$ cat config.mk
export PLATFORM = asap7
export DESIGN_NAME = latch_mem_wb_skid
export DESIGN_NICKNAME = d
export VERILOG_FILES = /design/src/rtl/latch_mem_wb_skid.sv
export SDC_FILE = /design/constraint.sdc
export NUM_CORES = 1
export LEC_CHECK = 0
export BUFFER_PORTS_ARGS = -buffer_cell BUFx3_ASAP7_75t_R
export CELL_PAD_IN_SITES_DETAIL_PLACEMENT = 1
export CELL_PAD_IN_SITES_GLOBAL_PLACEMENT = 1
export CORE_MARGIN = 1.5
export CORE_UTILIZATION = 30
export CORNER = TC
export CTS_CLUSTER_SIZE = 20
export DETAILED_ROUTE_END_ITERATION = 12
export HOLD_SLACK_MARGIN = 15.0
export PLACE_DENSITY = 0.57
export SYNTH_ARGS = -nofsm -noshare
export SYNTH_HDL_FRONTEND = slang
export SYNTH_SLANG_ARGS = --single-unit
$ cat constraint.sdc
# times in ps, capacitances in fF
create_clock -name CLK_i -period 820 [get_ports CLK_i]
set_clock_uncertainty 20 [all_clocks]
set_input_delay 205 -clock CLK_i [delete_from_list [all_inputs] [get_ports CLK_i]]
set_output_delay 205 -clock CLK_i [all_outputs]
set_load 10 [all_outputs]
$ cat src/rtl/latch_mem_wb_skid.sv
//------------------------------------------------------------------------------
// Module      : latch_mem_wb_skid
// Description : MEM/WB pipeline register with valid/ready handshake and a
//               one-entry skid buffer, flush, bubble-safe write enable,
//               forwarding-hit compare and a retired-instruction counter.
// Revision    : 1.0 - initial release
//------------------------------------------------------------------------------
`default_nettype none

module latch_mem_wb_skid #(
  parameter int DATA_W = 32,
  parameter int REG_AW = 5,
  parameter int CNT_W  = 32
) (
  input  logic              CLK_i,
  input  logic              RST_i,
  input  logic              valid_i,
  output logic              ready_o,
  input  logic              flush_i,
  input  logic [1:0]        WBackVector_i,
  input  logic [DATA_W-1:0] wbDato_i,
  input  logic [DATA_W-1:0] aluOut_i,
  input  logic [REG_AW-1:0] regDest_i,
  output logic              valid_o,
  input  logic              ready_i,
  output logic              memToReg_o,
  output logic              regWrite_o,
  output logic [DATA_W-1:0] wbDato_o,
  output logic [DATA_W-1:0] aluOut_o,
  output logic [REG_AW-1:0] regDest_o,
  input  logic [REG_AW-1:0] fwdRs_i,
  input  logic [REG_AW-1:0] fwdRt_i,
  output logic              fwdRsHit_o,
  output logic              fwdRtHit_o,
  output logic [CNT_W-1:0]  retireCnt_o
);

  // Main entry (drives the outputs) and skid entry (one overflow item)
  logic              r_mainValid;
  logic              r_mainMemToReg;
  logic              r_mainRegWrite;
  logic [DATA_W-1:0] r_mainWbDato;
  logic [DATA_W-1:0] r_mainAluOut;
  logic [REG_AW-1:0] r_mainRegDest;

  logic              r_skidValid;
  logic              r_skidMemToReg;
  logic              r_skidRegWrite;
  logic [DATA_W-1:0] r_skidWbDato;
  logic [DATA_W-1:0] r_skidAluOut;
  logic [REG_AW-1:0] r_skidRegDest;

  logic [CNT_W-1:0]  r_retireCnt;

  logic w_inFire;
  logic w_outFire;
  logic w_loadMainFromIn;
  logic w_loadMainFromSkid;
  logic w_loadSkid;
  logic w_regWrite;

  // ready_o comes straight from the skid flop, so it is registered and has
  // no combinational path from ready_i back to the MEM stage.
  assign ready_o   = ~r_skidValid;
  assign w_inFire  = valid_i & ready_o;
  assign w_outFire = r_mainValid & ready_i;

  // Capture decisions; a flush suppresses every load so input is dropped.
  // Main takes the input when empty, or when draining with nothing in skid.
  assign w_loadMainFromIn   = ~flush_i & w_inFire &
                              (~r_mainValid | (w_outFire & ~r_skidValid));
  assign w_loadMainFromSkid = ~flush_i & w_outFire & r_skidValid;
  assign w_loadSkid         = ~flush_i & w_inFire & r_mainValid & ~w_outFire;

  // Valid bits for main and skid entries
  always_ff @(posedge CLK_i or posedge RST_i) begin
    if (RST_i) begin
      r_mainValid <= 1'b0;
      r_skidValid <= 1'b0;
    end else if (flush_i) begin
      r_mainValid <= 1'b0;
      r_skidValid <= 1'b0;
    end else begin
      if (w_loadMainFromIn || w_loadMainFromSkid) begin
        r_mainValid <= 1'b1;
      end else if (w_outFire) begin
        r_mainValid <= 1'b0;
      end
      if (w_loadSkid) begin
        r_skidValid <= 1'b1;
      end else if (w_loadMainFromSkid) begin
        r_skidValid <= 1'b0;
      end
    end
  end

  // Main payload: loads only on capture, otherwise holds (stable under stall)
  always_ff @(posedge CLK_i or posedge RST_i) begin
    if (RST_i) begin
      r_mainMemToReg <= 1'b0;
      r_mainRegWrite <= 1'b0;
      r_mainWbDato   <= '0;
      r_mainAluOut   <= '0;
      r_mainRegDest  <= '0;
    end else if (w_loadMainFromSkid) begin
      r_mainMemToReg <= r_skidMemToReg;
      r_mainRegWrite <= r_skidRegWrite;
      r_mainWbDato   <= r_skidWbDato;
      r_mainAluOut   <= r_skidAluOut;
      r_mainRegDest  <= r_skidRegDest;
    end else if (w_loadMainFromIn) begin
      r_mainMemToReg <= WBackVector_i[1];
      r_mainRegWrite <= WBackVector_i[0];
      r_mainWbDato   <= wbDato_i;
      r_mainAluOut   <= aluOut_i;
      r_mainRegDest  <= regDest_i;
    end
  end

  // Skid payload: loads only when main is stalled and a new item arrives
  always_ff @(posedge CLK_i or posedge RST_i) begin
    if (RST_i) begin
      r_skidMemToReg <= 1'b0;
      r_skidRegWrite <= 1'b0;
      r_skidWbDato   <= '0;
      r_skidAluOut   <= '0;
      r_skidRegDest  <= '0;
    end else if (w_loadSkid) begin
      r_skidMemToReg <= WBackVector_i[1];
      r_skidRegWrite <= WBackVector_i[0];
      r_skidWbDato   <= wbDato_i;
      r_skidAluOut   <= aluOut_i;
      r_skidRegDest  <= regDest_i;
    end
  end

  // Retire counter: every WB consumption counts, flush included; wraps freely
  always_ff @(posedge CLK_i or posedge RST_i) begin
    if (RST_i) begin
      r_retireCnt <= '0;
    end else if (w_outFire) begin
      r_retireCnt <= r_retireCnt + CNT_W'(1);
    end
  end

  // Write enable is gated by entry valid and held low while reset is asserted
  assign w_regWrite  = r_mainRegWrite & r_mainValid & ~RST_i;

  assign valid_o     = r_mainValid;
  assign memToReg_o  = r_mainMemToReg;
  assign regWrite_o  = w_regWrite;
  assign wbDato_o    = r_mainWbDato;
  assign aluOut_o    = r_mainAluOut;
  assign regDest_o   = r_mainRegDest;
  assign retireCnt_o = r_retireCnt;

  // Register 0 is hard-wired zero, so it never forwards
  assign fwdRsHit_o  = w_regWrite & (r_mainRegDest != '0) & (r_mainRegDest == fwdRs_i);
  assign fwdRtHit_o  = w_regWrite & (r_mainRegDest != '0) & (r_mainRegDest == fwdRt_i);

endmodule

`default_nettype wire

$ cat asap7_excerpts/config.mk
# From asap7/config.mk (excerpt)
# A value set with ?= is a default, which the design's own settings replace.
export DONT_USE_CELLS          = *x1p*_ASAP7* *xp*_ASAP7*
export DONT_USE_CELLS          += SDF* ICG*
export IO_PLACER_H             ?= M4
export IO_PLACER_V             ?= M5
export PLACE_DENSITY ?= 0.60
export MIN_ROUTING_LAYER       ?= M2
export MIN_CLK_ROUTING_LAYER   ?= M4
export MAX_ROUTING_LAYER       ?= M7
$ cat asap7_excerpts/tech.lef
# From asap7/lef/asap7_tech_1x_201209.lef (excerpt)
LAYER M2
  TYPE ROUTING ;
  DIRECTION HORIZONTAL ;
  WIDTH 0.018 ;
  PITCH 0.045 0.036 ;
END M2
LAYER M3
  TYPE ROUTING ;
  DIRECTION VERTICAL ;
  PITCH 0.036 ;
  WIDTH 0.018 ;
END M3
LAYER M4
  TYPE ROUTING ;
  DIRECTION HORIZONTAL ;
  PITCH 0.048 ;
  WIDTH 0.024 ;
END M4
LAYER M5
  TYPE ROUTING ;
  DIRECTION VERTICAL ;
  PITCH 0.048 ;
  WIDTH 0.024 ;
END M5
LAYER M6
  TYPE ROUTING ;
  DIRECTION HORIZONTAL ;
  PITCH 0.064 ;
  WIDTH 0.032 ;
END M6
LAYER M7
  TYPE ROUTING ;
  DIRECTION VERTICAL ;
  PITCH 0.064 ;
  WIDTH 0.032 ;
  TYPE ROUTING ;
  DIRECTION VERTICAL ;
END M7
# From asap7/lef/asap7sc7p5t_28_R_1x_220121a.lef (excerpt)
SITE asap7sc7p5t
  CLASS CORE ;
  SIZE 0.054 BY 0.270 ;
END asap7sc7p5t
$ cat asap7_excerpts/setRC.tcl
# From asap7/setRC.tcl (excerpt)
# Resistance in kohm and capacitance in fF, per um of wire. Final timing uses extracted values instead.
set_layer_rc -layer M2 -resistance 4.62311E-02 -capacitance 1.84542E-01
set_layer_rc -layer M3 -resistance 3.63251E-02 -capacitance 1.53955E-01
set_layer_rc -layer M4 -resistance 2.03083E-02 -capacitance 1.89434E-01
set_layer_rc -layer M5 -resistance 1.93005E-02 -capacitance 1.71593E-01
set_layer_rc -layer M6 -resistance 1.18619E-02 -capacitance 1.76146E-01
set_layer_rc -layer M7 -resistance 1.25311E-02 -capacitance 1.47030E-01
set_wire_rc -signal -resistance 3.23151E-02 -capacitance 1.73323E-01
set_wire_rc -clock -resistance 5.13971E-02 -capacitance 1.44549E-01
$ cat asap7_excerpts/cells.lib
/* An excerpt, not the whole library; the values are those that the flow read. It holds, for a
   selection of cell families, the type with the most total area after synthesis (run 1). It also
   covers part of the worst setup path after synthesis (run 1). Some of that path's arcs have their
   delay table, with only the index points near the path's slews and loads. Where several tables fit
   an arc's edges, the slowest sets its delay; tables that set no delay on this path are left out.
   Units and nominal conditions, the same in each file, are given once. Other cells, attributes and
   tables are omitted. */
/* asap7/lib/NLDM/asap7sc7p5t_AO_RVT_TT_nldm_211120.lib.gz */
library (asap7sc7p5t_AO_RVT_TT_nldm_211120) {
  delay_model : table_lookup;
  capacitive_load_unit (1,ff);
  leakage_power_unit : "1pW";
  time_unit : "1ps";
  voltage_unit : "1V";
  nom_temperature : 25;
  nom_voltage : 0.7;
  operating_conditions (PVT_0P7V_25C) {
    process : 1;
    temperature : 25;
    voltage : 0.7;
  }
  cell (AO21x1_ASAP7_75t_R) {
    area : 0.08748;
    leakage_power () {
      value : 121.333;
    }
    pin (Y) {
      direction : output;
      function : "(A1 * A2) + (B)";
      max_capacitance : 46.08;
    }
    pin (A1) {
      direction : input;
      capacitance : 0.556025;
    }
    pin (A2) {
      direction : input;
      capacitance : 0.57002;
    }
    pin (B) {
      direction : input;
      capacitance : 0.570737;
    }
  }
}
/* asap7/lib/NLDM/asap7sc7p5t_INVBUF_RVT_TT_nldm_220122.lib.gz */
library (asap7sc7p5t_INVBUF_RVT_TT_nldm_211120) {
  lu_table_template (delay_template_7x7_x1) {
    variable_1 : input_net_transition;
    variable_2 : total_output_net_capacitance;
  }
  cell (INVx1_ASAP7_75t_R) {
    area : 0.04374;
    leakage_power () {
      value : 51.1588;
    }
    pin (Y) {
      direction : output;
      function : "!A";
      max_capacitance : 46.08;
      timing () {
        related_pin : "A";
        timing_sense : negative_unate;
        timing_type : combinational;
        cell_rise (delay_template_7x7_x1) {
          index_1 ("10, 20");
          index_2 ("2.88, 5.76, 11.52");
          values ( \
            "17.3129, 28.738, 51.4415", \
            "21.1646, 32.4575, 55.0418" \
          );
        }
      }
    }
    pin (A) {
      direction : input;
      capacitance : 0.619928;
    }
  }
}
/* asap7/lib/NLDM/asap7sc7p5t_OA_RVT_TT_nldm_211120.lib.gz */
library (asap7sc7p5t_OA_RVT_TT_nldm_211120) {
  lu_table_template (delay_template_7x7_x1) {
    variable_1 : input_net_transition;
    variable_2 : total_output_net_capacitance;
  }
  cell (OA21x2_ASAP7_75t_R) {
    area : 0.10206;
    pin (Y) {
      direction : output;
      function : "(A1 * B) + (A2 * B)";
      max_capacitance : 92.16;
      timing () {
        related_pin : "B";
        timing_sense : positive_unate;
        timing_type : combinational;
        when : "(A1 * !A2)";
        cell_rise (delay_template_7x7_x1) {
          index_1 ("80, 160");
          index_2 ("1.44, 2.88");
          values ( \
            "35.3927, 39.2085", \
            "43.9124, 47.909" \
          );
        }
      }
    }
    pin (A1) {
      direction : input;
      capacitance : 0.554684;
    }
    pin (A2) {
      direction : input;
      capacitance : 0.584891;
    }
    pin (B) {
      direction : input;
      capacitance : 0.572654;
    }
  }
}
/* asap7/lib/NLDM/asap7sc7p5t_SEQ_RVT_TT_nldm_220123.lib */
library (asap7sc7p5t_SEQ_RVT_TT_nldm_220123) {
  cell (DFFASRHQNx1_ASAP7_75t_R) {
    area : 0.37908;
    leakage_power () {
      value : 288.555;
    }
    pin (QN) {
      direction : output;
      function : "IQN";
      max_capacitance : 46.08;
    }
    pin (CLK) {
      direction : input;
      capacitance : 0.462899;
    }
    pin (D) {
      direction : input;
      capacitance : 0.561679;
    }
    pin (RESETN) {
      direction : input;
      capacitance : 0.73979;
    }
    pin (SETN) {
      direction : input;
      capacitance : 1.07945;
    }
    ff (IQN,IQNN) {
      clear : "!SETN";
      clocked_on : "CLK";
      next_state : "!D";
      preset : "!RESETN";
    }
  }
}
/* asap7/lib/NLDM/asap7sc7p5t_SIMPLE_RVT_TT_nldm_211120.lib.gz */
library (asap7sc7p5t_SIMPLE_RVT_TT_nldm_211120) {
  lu_table_template (delay_template_7x7_x1) {
    variable_1 : input_net_transition;
    variable_2 : total_output_net_capacitance;
  }
  cell (AND4x1_ASAP7_75t_R) {
    area : 0.10206;
    leakage_power () {
      value : 92.1278;
    }
    pin (Y) {
      direction : output;
      function : "(A * B * C * D)";
      max_capacitance : 46.08;
      timing () {
        related_pin : "A";
        timing_sense : positive_unate;
        timing_type : combinational;
        cell_rise (delay_template_7x7_x1) {
          index_1 ("5, 10, 20");
          index_2 ("5.76, 11.52, 23.04");
          values ( \
            "49.8117, 72.9478, 118.481", \
            "50.9295, 74.0567, 119.622", \
            "53.5437, 76.6847, 122.23" \
          );
        }
      }
    }
    pin (A) {
      direction : input;
      capacitance : 0.59462;
    }
    pin (B) {
      direction : input;
      capacitance : 0.552521;
    }
    pin (C) {
      direction : input;
      capacitance : 0.549304;
    }
    pin (D) {
      direction : input;
      capacitance : 0.567779;
    }
  }
  cell (OR3x1_ASAP7_75t_R) {
    area : 0.08748;
    pin (Y) {
      direction : output;
      function : "(A) + (B) + (C)";
      max_capacitance : 46.08;
      timing () {
        related_pin : "C";
        timing_sense : positive_unate;
        timing_type : combinational;
        cell_fall (delay_template_7x7_x1) {
          index_1 ("5, 10");
          index_2 ("0.72, 1.44");
          values ( \
            "27.9606, 31.5357", \
            "29.074, 32.6708" \
          );
        }
      }
    }
    pin (A) {
      direction : input;
      capacitance : 0.591509;
    }
    pin (B) {
      direction : input;
      capacitance : 0.553062;
    }
    pin (C) {
      direction : input;
      capacitance : 0.553348;
    }
  }
}
# ---- Cells and area after synthesis (run 1), for the excerpt's cell types
# cell count total_area_um2
set synth_cells_by_type {}
lappend synth_cells_by_type {DFFASRHQNx1 176 66.718}
lappend synth_cells_by_type {AO21x1 144 12.597}
lappend synth_cells_by_type {INVx1 179 7.829}
lappend synth_cells_by_type {AND4x1 74 7.552}
lappend synth_cells_by_type {OR3x1 86 7.523}
lappend synth_cells_by_type {OA21x2 72 7.348}
lappend synth_cells_by_type {{types not in the excerpt (20)} 244 24.378}
lappend synth_cells_by_type {total 975 133.946}

# ---- Slew, load and delay along the worst setup path after synthesis (run 1)
# OpenSTA, ideal clock, no wires.
dict set report synth_launch {
  path_type {input -> output}
  input_arrival_ps 205.0
}
# cell pins edges input_transition_ps fanout load_fF cell_delay_ps
set synth_path_arcs {}
lappend synth_path_arcs {OR3x1 {C -> Y} {fall -> fall} 0.0 1 0.62 26.4}
lappend synth_path_arcs {INVx1 {A -> Y} {fall -> rise} 11.6 2 10.57 48.3}
lappend synth_path_arcs {OA21x2 {B -> Y} {rise -> rise} 94.3 2 1.19 36.2}
lappend synth_path_arcs {AND4x1 {A -> Y} {rise -> rise} 13.6 1 10.00 68.9}
dict set report synth_capture {
  t_arrival_ps 384.8
  required_time_ps 595.0
  slack_ps 210.2
}

==> reports/metrics.cfg, run 1 <==
[drt]
drt-wirelength-per-cell_microns=2.483
m2_length_microns=1537
wirelength_microns=3633
drt_iter0_drc=193
vias_per_cell=6.924
num_vias=10130
drt_drc_violations_left=0
wl_m3_microns=1663
ant_nets=0
firstDrtPassIters=4
dr_wl_m4_microns=284

[critical_path]
required_ps=595
rr_endpoint=aluOut_o[20]
path_delay_family=buffers and inverters
r2r_slack_ps=356
endpoint_kind=output port
crit_fanout=2
critPathLaunchType=input pin
path_class=in -> out
cpMostUsedCell=BUFx3
crit_path_top_delay_cell=BUFx3
r2r_start=r_skidValid
cp_cell_sequence=BUFx3 > OR3x1 > INVx1 > OA21x2 > AND4x1 > BUFx3
slowest_delay_ps=31
arrival_ps=350
reg2regPathDepth=6
crit_buf_inv=3

[global_route]
grt-ovfl-total=0
grt_first_pass_wirelength_microns=5450
grt_pass1_vias=9423
grt_max_degree=144
track_usage_pct=7.419

[logic_synthesis]
ys_types=26
yosys.area_share.simple_pct=20.17
synth-seq-cells=176
synth_area_sq_um=133.9
synthCells=975
yosysTopAreaCell=DFFASRHQNx1
synthXorXnorAreaFrac_pct=4.996
synth_comb_area_leader=simple AND/OR/NAND/NOR gates
yosysSeqAreaShare_pct=49.81
synth_compound_area_share_pct=15.11
synth_warnings=1
synth_fa_ha_area_share_pct=0
yosys-top-cells-area=DFFASRHQNx1, AO21x1, INVx1
syn_avg_cell_area_sq_um=0.1374
synth_top_area_share_pct=49.81

[min_path]
worst_hold_startpoint=retireCnt_o[31]
min_path_type=reg -> reg
min_to=retireCnt_o[31]
hold_depth=2

[floorplan]
dieHeight_microns=24.13
core-area_sq_um=439.0
rows=77
die_w_microns=24.13
pin_count=193
initial_core_util_pct=30.51
dieArea_sq_um=582.3

[place]
dp_hpwl_microns=2279
io_buffer_count=192
gp_congestion=0.5197
place_ws_ps=242.4

[clock_tree]
cts_buffers=17
post-cts-setup-buffers=0
clockBufferDepth=2
cts_root_buf=BUFx4
ctsHoldBuffers=0
cts_sinks=176
cts-resized-gates=0
clk_pin_slew_ps=16
clock_latency_ps=87
cts_tree=built
h-tree-depth=4

[timing]
fin_crit_sh_pct=70.16
slew_headroom_pct=9.617
rsz0062_at_grt=no
tightest_slew_ps=289.2
max_freq_ghz=1.738
drv_slew=0
setup_ws_ps=244.7
finalSetupViolCount=0
min_period_ps=575.3
finalHoldViolations=0
timing.setup.tns_ps=0

[power]
p_comb_share_pct=37.1
peakVddDrop_mv=1.607
p_clk_share_pct=23.8
p_leak_nw=110.3
p_int_mw=0.5603
power_density_nw_per_um2=5456
p_sw_mw=0.3350
swShare_pct=37.41
seqPwrFrac_pct=39.0

[finish]
fin_util_pct=37.39
mostFrequentLayoutCell=BUFx3
layout_common_cells=BUFx3, INVx1, DFFASRHQNx1, TIEHIx1, AO21x1
drive_gt1_share_pct=26.43
fillers=2664
n_antenna_cell=0
final_nets=1385
syn_to_final_growth_pct=22.52

[run]
maxCapViolCount=0

[run_status]
outcome=completed

-- worst register-to-register path: cells and delay by family, from the launching register on --
family / cells / stage delay (ps)
AOI/OAI and AO/OA: 2 / 91
buffers and inverters: 2 / 138
DFF: 1 / 81
and+or+nand+nor: 2 / 113
-- Yosys cell counts --
library cell    n
AND2x2          1
AND3x1          2
AND4x1         74
AND5x1          3
AO21x1        144
AOI211x1        1
BUFx2          69
BUFx3           2
BUFx6f          1
DFFASRHQNx1   176
INVx1         179
INVx2           1
NAND2x1         2
NOR2x1         81
NOR3x1          2
OA21x2         72
OAI21x1         1
OR2x2           4
OR3x1          86
OR4x1          23
OR4x2           2
OR5x1           7
TIEHIx1         1
XNOR2x1         8
XNOR2x2        23
XOR2x2         10
-- power by group through the flow --
stage	logic, mW	clock network, mW	registers (mW)
finish	0.333	0.213	0.350
global route	0.347	0.227	0.354
CTS	0.334	0.218	0.350
detailed placement	0.333	0	0.355
global placement	0.331	0	0.355
floorplan	0.263	0	0.351
-- kinds of logic (layout without fill, tap and decap cells) --
logic type,after synthesis,after routing
AOI/OAI and AO/OA,218,218
buffers and inverters,252,411
xor gates and xnor gates,41,41
DFF,176,176
other,1,176
and+or+nand+nor,287,287
-- final cells by class --
class,instances,area (sq um),area share [%]
clock buffer,26,4.826,2.941
clock inverter,3,0.2333,0.1421
inverter,180,7.946,4.842
multi-input combinational,546,53.95,32.87
sequential,176,66.72,40.65
tap,154,4.491,2.736
tie,176,7.698,4.691
timing repair buffer,202,18.25,11.12
-- through the flow --
stage	power, mW	hold slack [ps]	std cells	instance area [sq um]
6_report	0.8954	45.79	1463	164.1
5_1_grt	0.9270	47.91	1463	164.1
4_1_cts	0.9031	46.64	1462	163.7
3_5_place_dp	0.6887	46.93	1433	158.6
3_3_place_gp	0.6866	45.85	1433	158.6
2_1_floorplan	0.6133	50.37	1150	141.6
-- routing by layer --
metal	up-vias	share of wire, %	GRT usage (%)
M4	124	7.8	2.508
M2	5848	42	17.26
M5	0	4.1	2.564
M7	-	0	0
M3	481	46	14.20
M1	3677	-	-
M6	0	0	0
-- sequential cells by signal, indices dropped and copies added, names as in the netlist --
name and cells:
aluOut_o 32, memToReg_o 1, r_mainRegWrite 1, wbDato_o 32, retireCnt_o 32, r_skidRegWrite 1
r_skidRegDest 5, r_skidAluOut 32, valid_o 1, regDest_o 5, r_skidWbDato 32, r_skidValid 1
r_skidMemToReg 1
-- worst max path at each step --
| stage | start | end | depth (start not counted) |
|---|---|---|---|
| 2_1_floorplan | RST_i | aluOut_o[0] | 1 |
| 3_5_place_dp | valid_i | aluOut_o[6] | 7 |
| 6_report | RST_i | fwdRsHit_o | 6 |
| 3_3_place_gp | RST_i | fwdRtHit_o | 6 |
| 4_1_cts | valid_o | fwdRtHit_o | 5 |
| 5_1_grt | valid_o | fwdRtHit_o | 5 |
Power figures use the tool's default switching activity.
==> inputs of run 2 (changes only) <==
==> constraint.sdc (replaced) <==
# times in ps, capacitances in fF
create_clock -name CLK_i -period 587 [get_ports CLK_i]
set_clock_uncertainty 20 [all_clocks]
set_input_delay 146.75 -clock CLK_i [delete_from_list [all_inputs] [get_ports CLK_i]]
set_output_delay 146.75 -clock CLK_i [all_outputs]
set_load 10 [all_outputs]
==> reports/metrics.cfg, run 2 (synthesis gave the netlist of run 1 again) <==
[timing]
finalHoldViolations=0
rsz0062_at_grt=no
drv_slew=0
finalSetupViolCount=0
timing.setup.tns_ps=0
tightest_slew_ps=242.3
slew_headroom_pct=24.29
min_period_ps=510.5
fin_crit_sh_pct=86.96
max_freq_ghz=1.959

[floorplan]
rows=77
dieHeight_microns=24.13
core-area_sq_um=439.0
dieArea_sq_um=582.3
die_w_microns=24.13
initial_core_util_pct=30.51
pin_count=193

[clock_tree]
h-tree-depth=4
clock_latency_ps=89
cts-resized-gates=0
cts_sinks=176
clockBufferDepth=2
cts_buffers=17
clk_pin_slew_ps=19
cts_root_buf=BUFx4
ctsHoldBuffers=0
cts_tree=built
post-cts-setup-buffers=0

[finish]
mostFrequentLayoutCell=BUFx3
multi_input_area_sq_um=53.95
seq_area_sq_um=66.72
final_area_sq_um=164.8
drive_gt1_share_pct=26.82
syn_to_final_growth_pct=23.03
n_antenna_cell=0
fin_util_pct=37.54
fillers=2667
layout_common_cells=BUFx3, INVx1, DFFASRHQNx1, TIEHIx1, AO21x1
final_nets=1389

[power]
peakVddDrop_mv=2.088
power_mw=1.247
power_density_nw_per_um2=7567
p_leak_nw=111.9

[critical_path]
cp_cell_sequence=OR3x1 > INVx1 > OA21x2 > AND4x1 > BUFx3
arrival_ps=344
crit_path_top_delay_cell=DFFASRHQNx1
critPathLaunchType=register
critPathLaunch=valid_o
r2r_slack_ps=158
rr_endpoint=wbDato_o[24]
slowest_delay_ps=110
crit_fanout=13
endpoint_kind=output port
path_class=reg -> out
crit_path_end=fwdRsHit_o
r2r_start=valid_o
reg2regPathDepth=5
required_ps=420

[drt]
drt-wirelength-per-cell_microns=2.488
wirelength_microns=3658
drt_iter0_drc=157
drt_drc_violations_left=0
num_vias=10050
vias_per_cell=6.837
firstDrtPassIters=4
ant_nets=0

[global_route]
grt_first_pass_wirelength_microns=5586
track_usage_pct=7.564
grt-ovfl-total=0
grt_pass1_vias=9543
grt_max_degree=144

[place]
io_buffer_count=192
gp_congestion=0.5336
dp_hpwl_microns=2331
dpl_cell_area_sq_um=158.9

[min_path]
hold_depth=2
min_path_type=reg -> reg
worst_hold_startpoint=retireCnt_o[31]

[run_status]
outcome=completed

[run]
maxCapViolCount=0

run 2: cell types whose count changed in the layout (fill, tap and decap cells not counted), sizes merged:
cell	change
INV	+4
BUF	+3
run 2: cell type report:
class / instances / share of cell area [%]
Inverter: 180 / 4.831
Tie cell: 176 / 4.671
Timing Repair Buffer: 206 / 11.50
Multi-Input combinational cell: 546 / 32.73
Clock inverter: 7 / 0.3539
Tap cell: 154 / 2.725
Sequential cell: 176 / 40.48
Clock buffer: 25 / 2.698
run 2: critical path: cells and delay by family, from the launching register on:
kind                   cells  cell delay [ps]
AO/OA/AOI/OAI              1               24
buffers and inverters      2               44
flip-flops                 1              110
AND/OR/NAND/NOR            2               75
run 2: worst min-delay path by stage:
stage,to,slack (ps)
floorplan,r_skidAluOut[31],50
global placement,retireCnt_o[31],46
detailed placement,retireCnt_o[31],48
CTS,retireCnt_o[31],47
global route,regDest_o[1],41
finish,retireCnt_o[31],47
run 2: power by group:
part	internal (mW)	switching (mW)	leakage, nW
combinational	0.179	0.287	73.5
sequential	0.436	0.0517	31.3
clock	0.158	0.135	7.13
run 2: metrics by stage:
| stage | std cells | setup WS [ps] | hold slack (ps) |
|---|---|---|---|
| 3_3_place_gp | 1436 | 114.7 | 45.85 |
| 5_1_grt | 1470 | 57.58 | 41.14 |
| 2_1_floorplan | 1150 | 93.73 | 50.37 |
| 4_1_cts | 1468 | 68.97 | 47.19 |
| 6_report | 1470 | 76.52 | 46.59 |
| 3_5_place_dp | 1436 | 114.5 | 47.53 |
run 2: metal layers:
layer / vias to the layer above / GRT usage [%] / routed length, microns
M7: - / 0 / 0
M6: 0 / 0 / 0
M5: 2 / 2.720 / 176
M4: 113 / 2.521 / 264
M3: 441 / 14.29 / 1652
M2: 5803 / 17.76 / 1564
M1: 3691 / - / -
==> inputs of run 3 (changes only) <==
--- a/config.mk
+++ b/config.mk
@@ -8,6 +8,7 @@
 export BUFFER_PORTS_ARGS = -buffer_cell BUFx3_ASAP7_75t_R
 export CELL_PAD_IN_SITES_DETAIL_PLACEMENT = 1
 export CELL_PAD_IN_SITES_GLOBAL_PLACEMENT = 1
+export CORE_ASPECT_RATIO = 0.5
 export CORE_MARGIN = 1.5
 export CORE_UTILIZATION = 30
 export CORNER = TC
==> reports/metrics.cfg, run 3 (synthesis gave the netlist of run 1 again) <==
[run_status]
outcome=completed

[clock_tree]
cts_tree=built
cts_buffers=17
cts_sinks=176
ctsHoldBuffers=0
clock_latency_ps=79
cts-resized-gates=0
h-tree-depth=4
clockBufferDepth=2
cts_root_buf=BUFx8
post-cts-setup-buffers=0
clk_pin_slew_ps=15

[global_route]
grt_pass1_vias=10080
track_usage_pct=7.347
grt_max_degree=107
grt-ovfl-total=0
grt_first_pass_wirelength_microns=5491

[critical_path]
critPathLaunch=valid_o
rr_endpoint=wbDato_o[24]
crit_buf_inv=2
critical_path_cell_count=5
path_delay_family=flip-flops
reg2regPathDepth=5
r2r_start=r_skidValid
arrival_ps=337
endpoint_kind=output port
path_class=reg -> out
r2r_slack_ps=192
required_ps=420
crit_fanout=13
critPathLaunchType=register
cp_cell_sequence=OR3x1 > INVx1 > OA21x2 > AND4x1 > BUFx3
crit_path_end=fwdRsHit_o
slowest_delay_ps=108
crit_path_top_delay_cell=DFFASRHQNx1

[place]
dp_hpwl_microns=2332
gp_congestion=0.5417
io_buffer_count=192
place_ws_ps=110.2

[drt]
num_vias=10070
ant_nets=0
vias_per_cell=6.945
drt_iter0_drc=195
drt-wirelength-per-cell_microns=2.478
dr_wl_m4_microns=164
wl_m3_microns=1834
m2_length_microns=1351
firstDrtPassIters=4
drt_drc_violations_left=0
wirelength_microns=3593

[finish]
mostFrequentLayoutCell=BUFx3
final_nets=1387
layout_common_cells=BUFx3, INVx1, DFFASRHQNx1, TIEHIx1, AO21x1
drive_gt1_share_pct=26.71
syn_to_final_growth_pct=23.66
n_antenna_cell=0
fillers=2628

[timing]
slew_headroom_pct=10.79
rsz0062_at_grt=no
hold_slack_ps=47.10
finalSetupViolCount=0
finalHoldViolations=0
tightest_slew_ps=285.5
max_freq_ghz=1.985
timing.setup.tns_ps=0
setup_ws_ps=83.31
drv_slew=0
min_period_ps=503.7
fin_crit_sh_pct=85.81

[floorplan]
dieHeight_microns=17.94
die_w_microns=32.88
pin_count=193
dieArea_sq_um=589.9
rows=54
core-area_sq_um=435.4
initial_core_util_pct=30.76

[power]
p_leak_nw=113.3
power_mw=1.329
peakVddDrop_mv=3.368
power_density_nw_per_um2=8023

[min_path]
min_path_type=reg -> reg

[run]
maxCapViolCount=0

## run 3: cell types whose count changed in the layout (fill, tap and decap cells not counted), sizes merged
| cell | delta |
|---|---|
| INV | +4 |
| CKINVDC | +2 |
| BUF | -8 |
## run 3: cell type report
type                    instances  area [sq um]  share of cell area (%)
clock inverters                13         1.706                   1.030
well taps                     136         3.966                   2.394
multi-input cells             546         53.95                   32.57
inverters                     180         7.961                   4.806
tie cells                     176         7.698                   4.647
clock buffers                  19         5.453                   3.292
repair buffers                204         18.20                   10.98
flip-flops and latches        176         66.72                   40.28
## run 3: power breakdown
part | switching [mW] | internal (mW) | total, mW
Sequential | 0.0525 | 0.437 | 0.490
Combinational | 0.287 | 0.177 | 0.464
Clock | 0.167 | 0.209 | 0.375
Total | 0.506 | 0.823 | 1.33
## run 3: tightest hold or removal path: stages (launching register included)
cell,delay [ps]
DFFASRHQNx1,54
INVx1,16
XNOR2x1,10
## run 3: worst min path at each step
stage                                 from                to  slack (ps)  cells past startpoint
final                      retireCnt_o[31]   retireCnt_o[31]          47                      2
after global routing       retireCnt_o[31]   retireCnt_o[31]          50                      2
after CTS                  retireCnt_o[31]   retireCnt_o[31]          48                      2
after detailed placement   retireCnt_o[31]   retireCnt_o[31]          48                      2
after global placement     retireCnt_o[31]   retireCnt_o[31]          46                      2
after floorplan           r_skidAluOut[31]  r_skidAluOut[31]          50                      2
## run 3: layer usage
metal / global-route usage [%] / vias up
M1: - / 3684
M2: 15.34 / 5768
M3: 15.58 / 425
M4: 1.707 / 189
M5: 3.209 / 4
M6: 0 / 0
M7: 0 / -
## run 3: per-stage QoR
step | cell area (sq um) | utilization [%] | std cells
2_1_floorplan | 141.6 | - | 1150
3_3_place_gp | 158.5 | 36.40 | 1418
3_5_place_dp | 158.5 | 36.40 | 1418
4_1_cts | 165.6 | 38.05 | 1450
5_1_grt | 165.6 | 38.05 | 1450
6_report | 165.6 | 38.05 | 1450
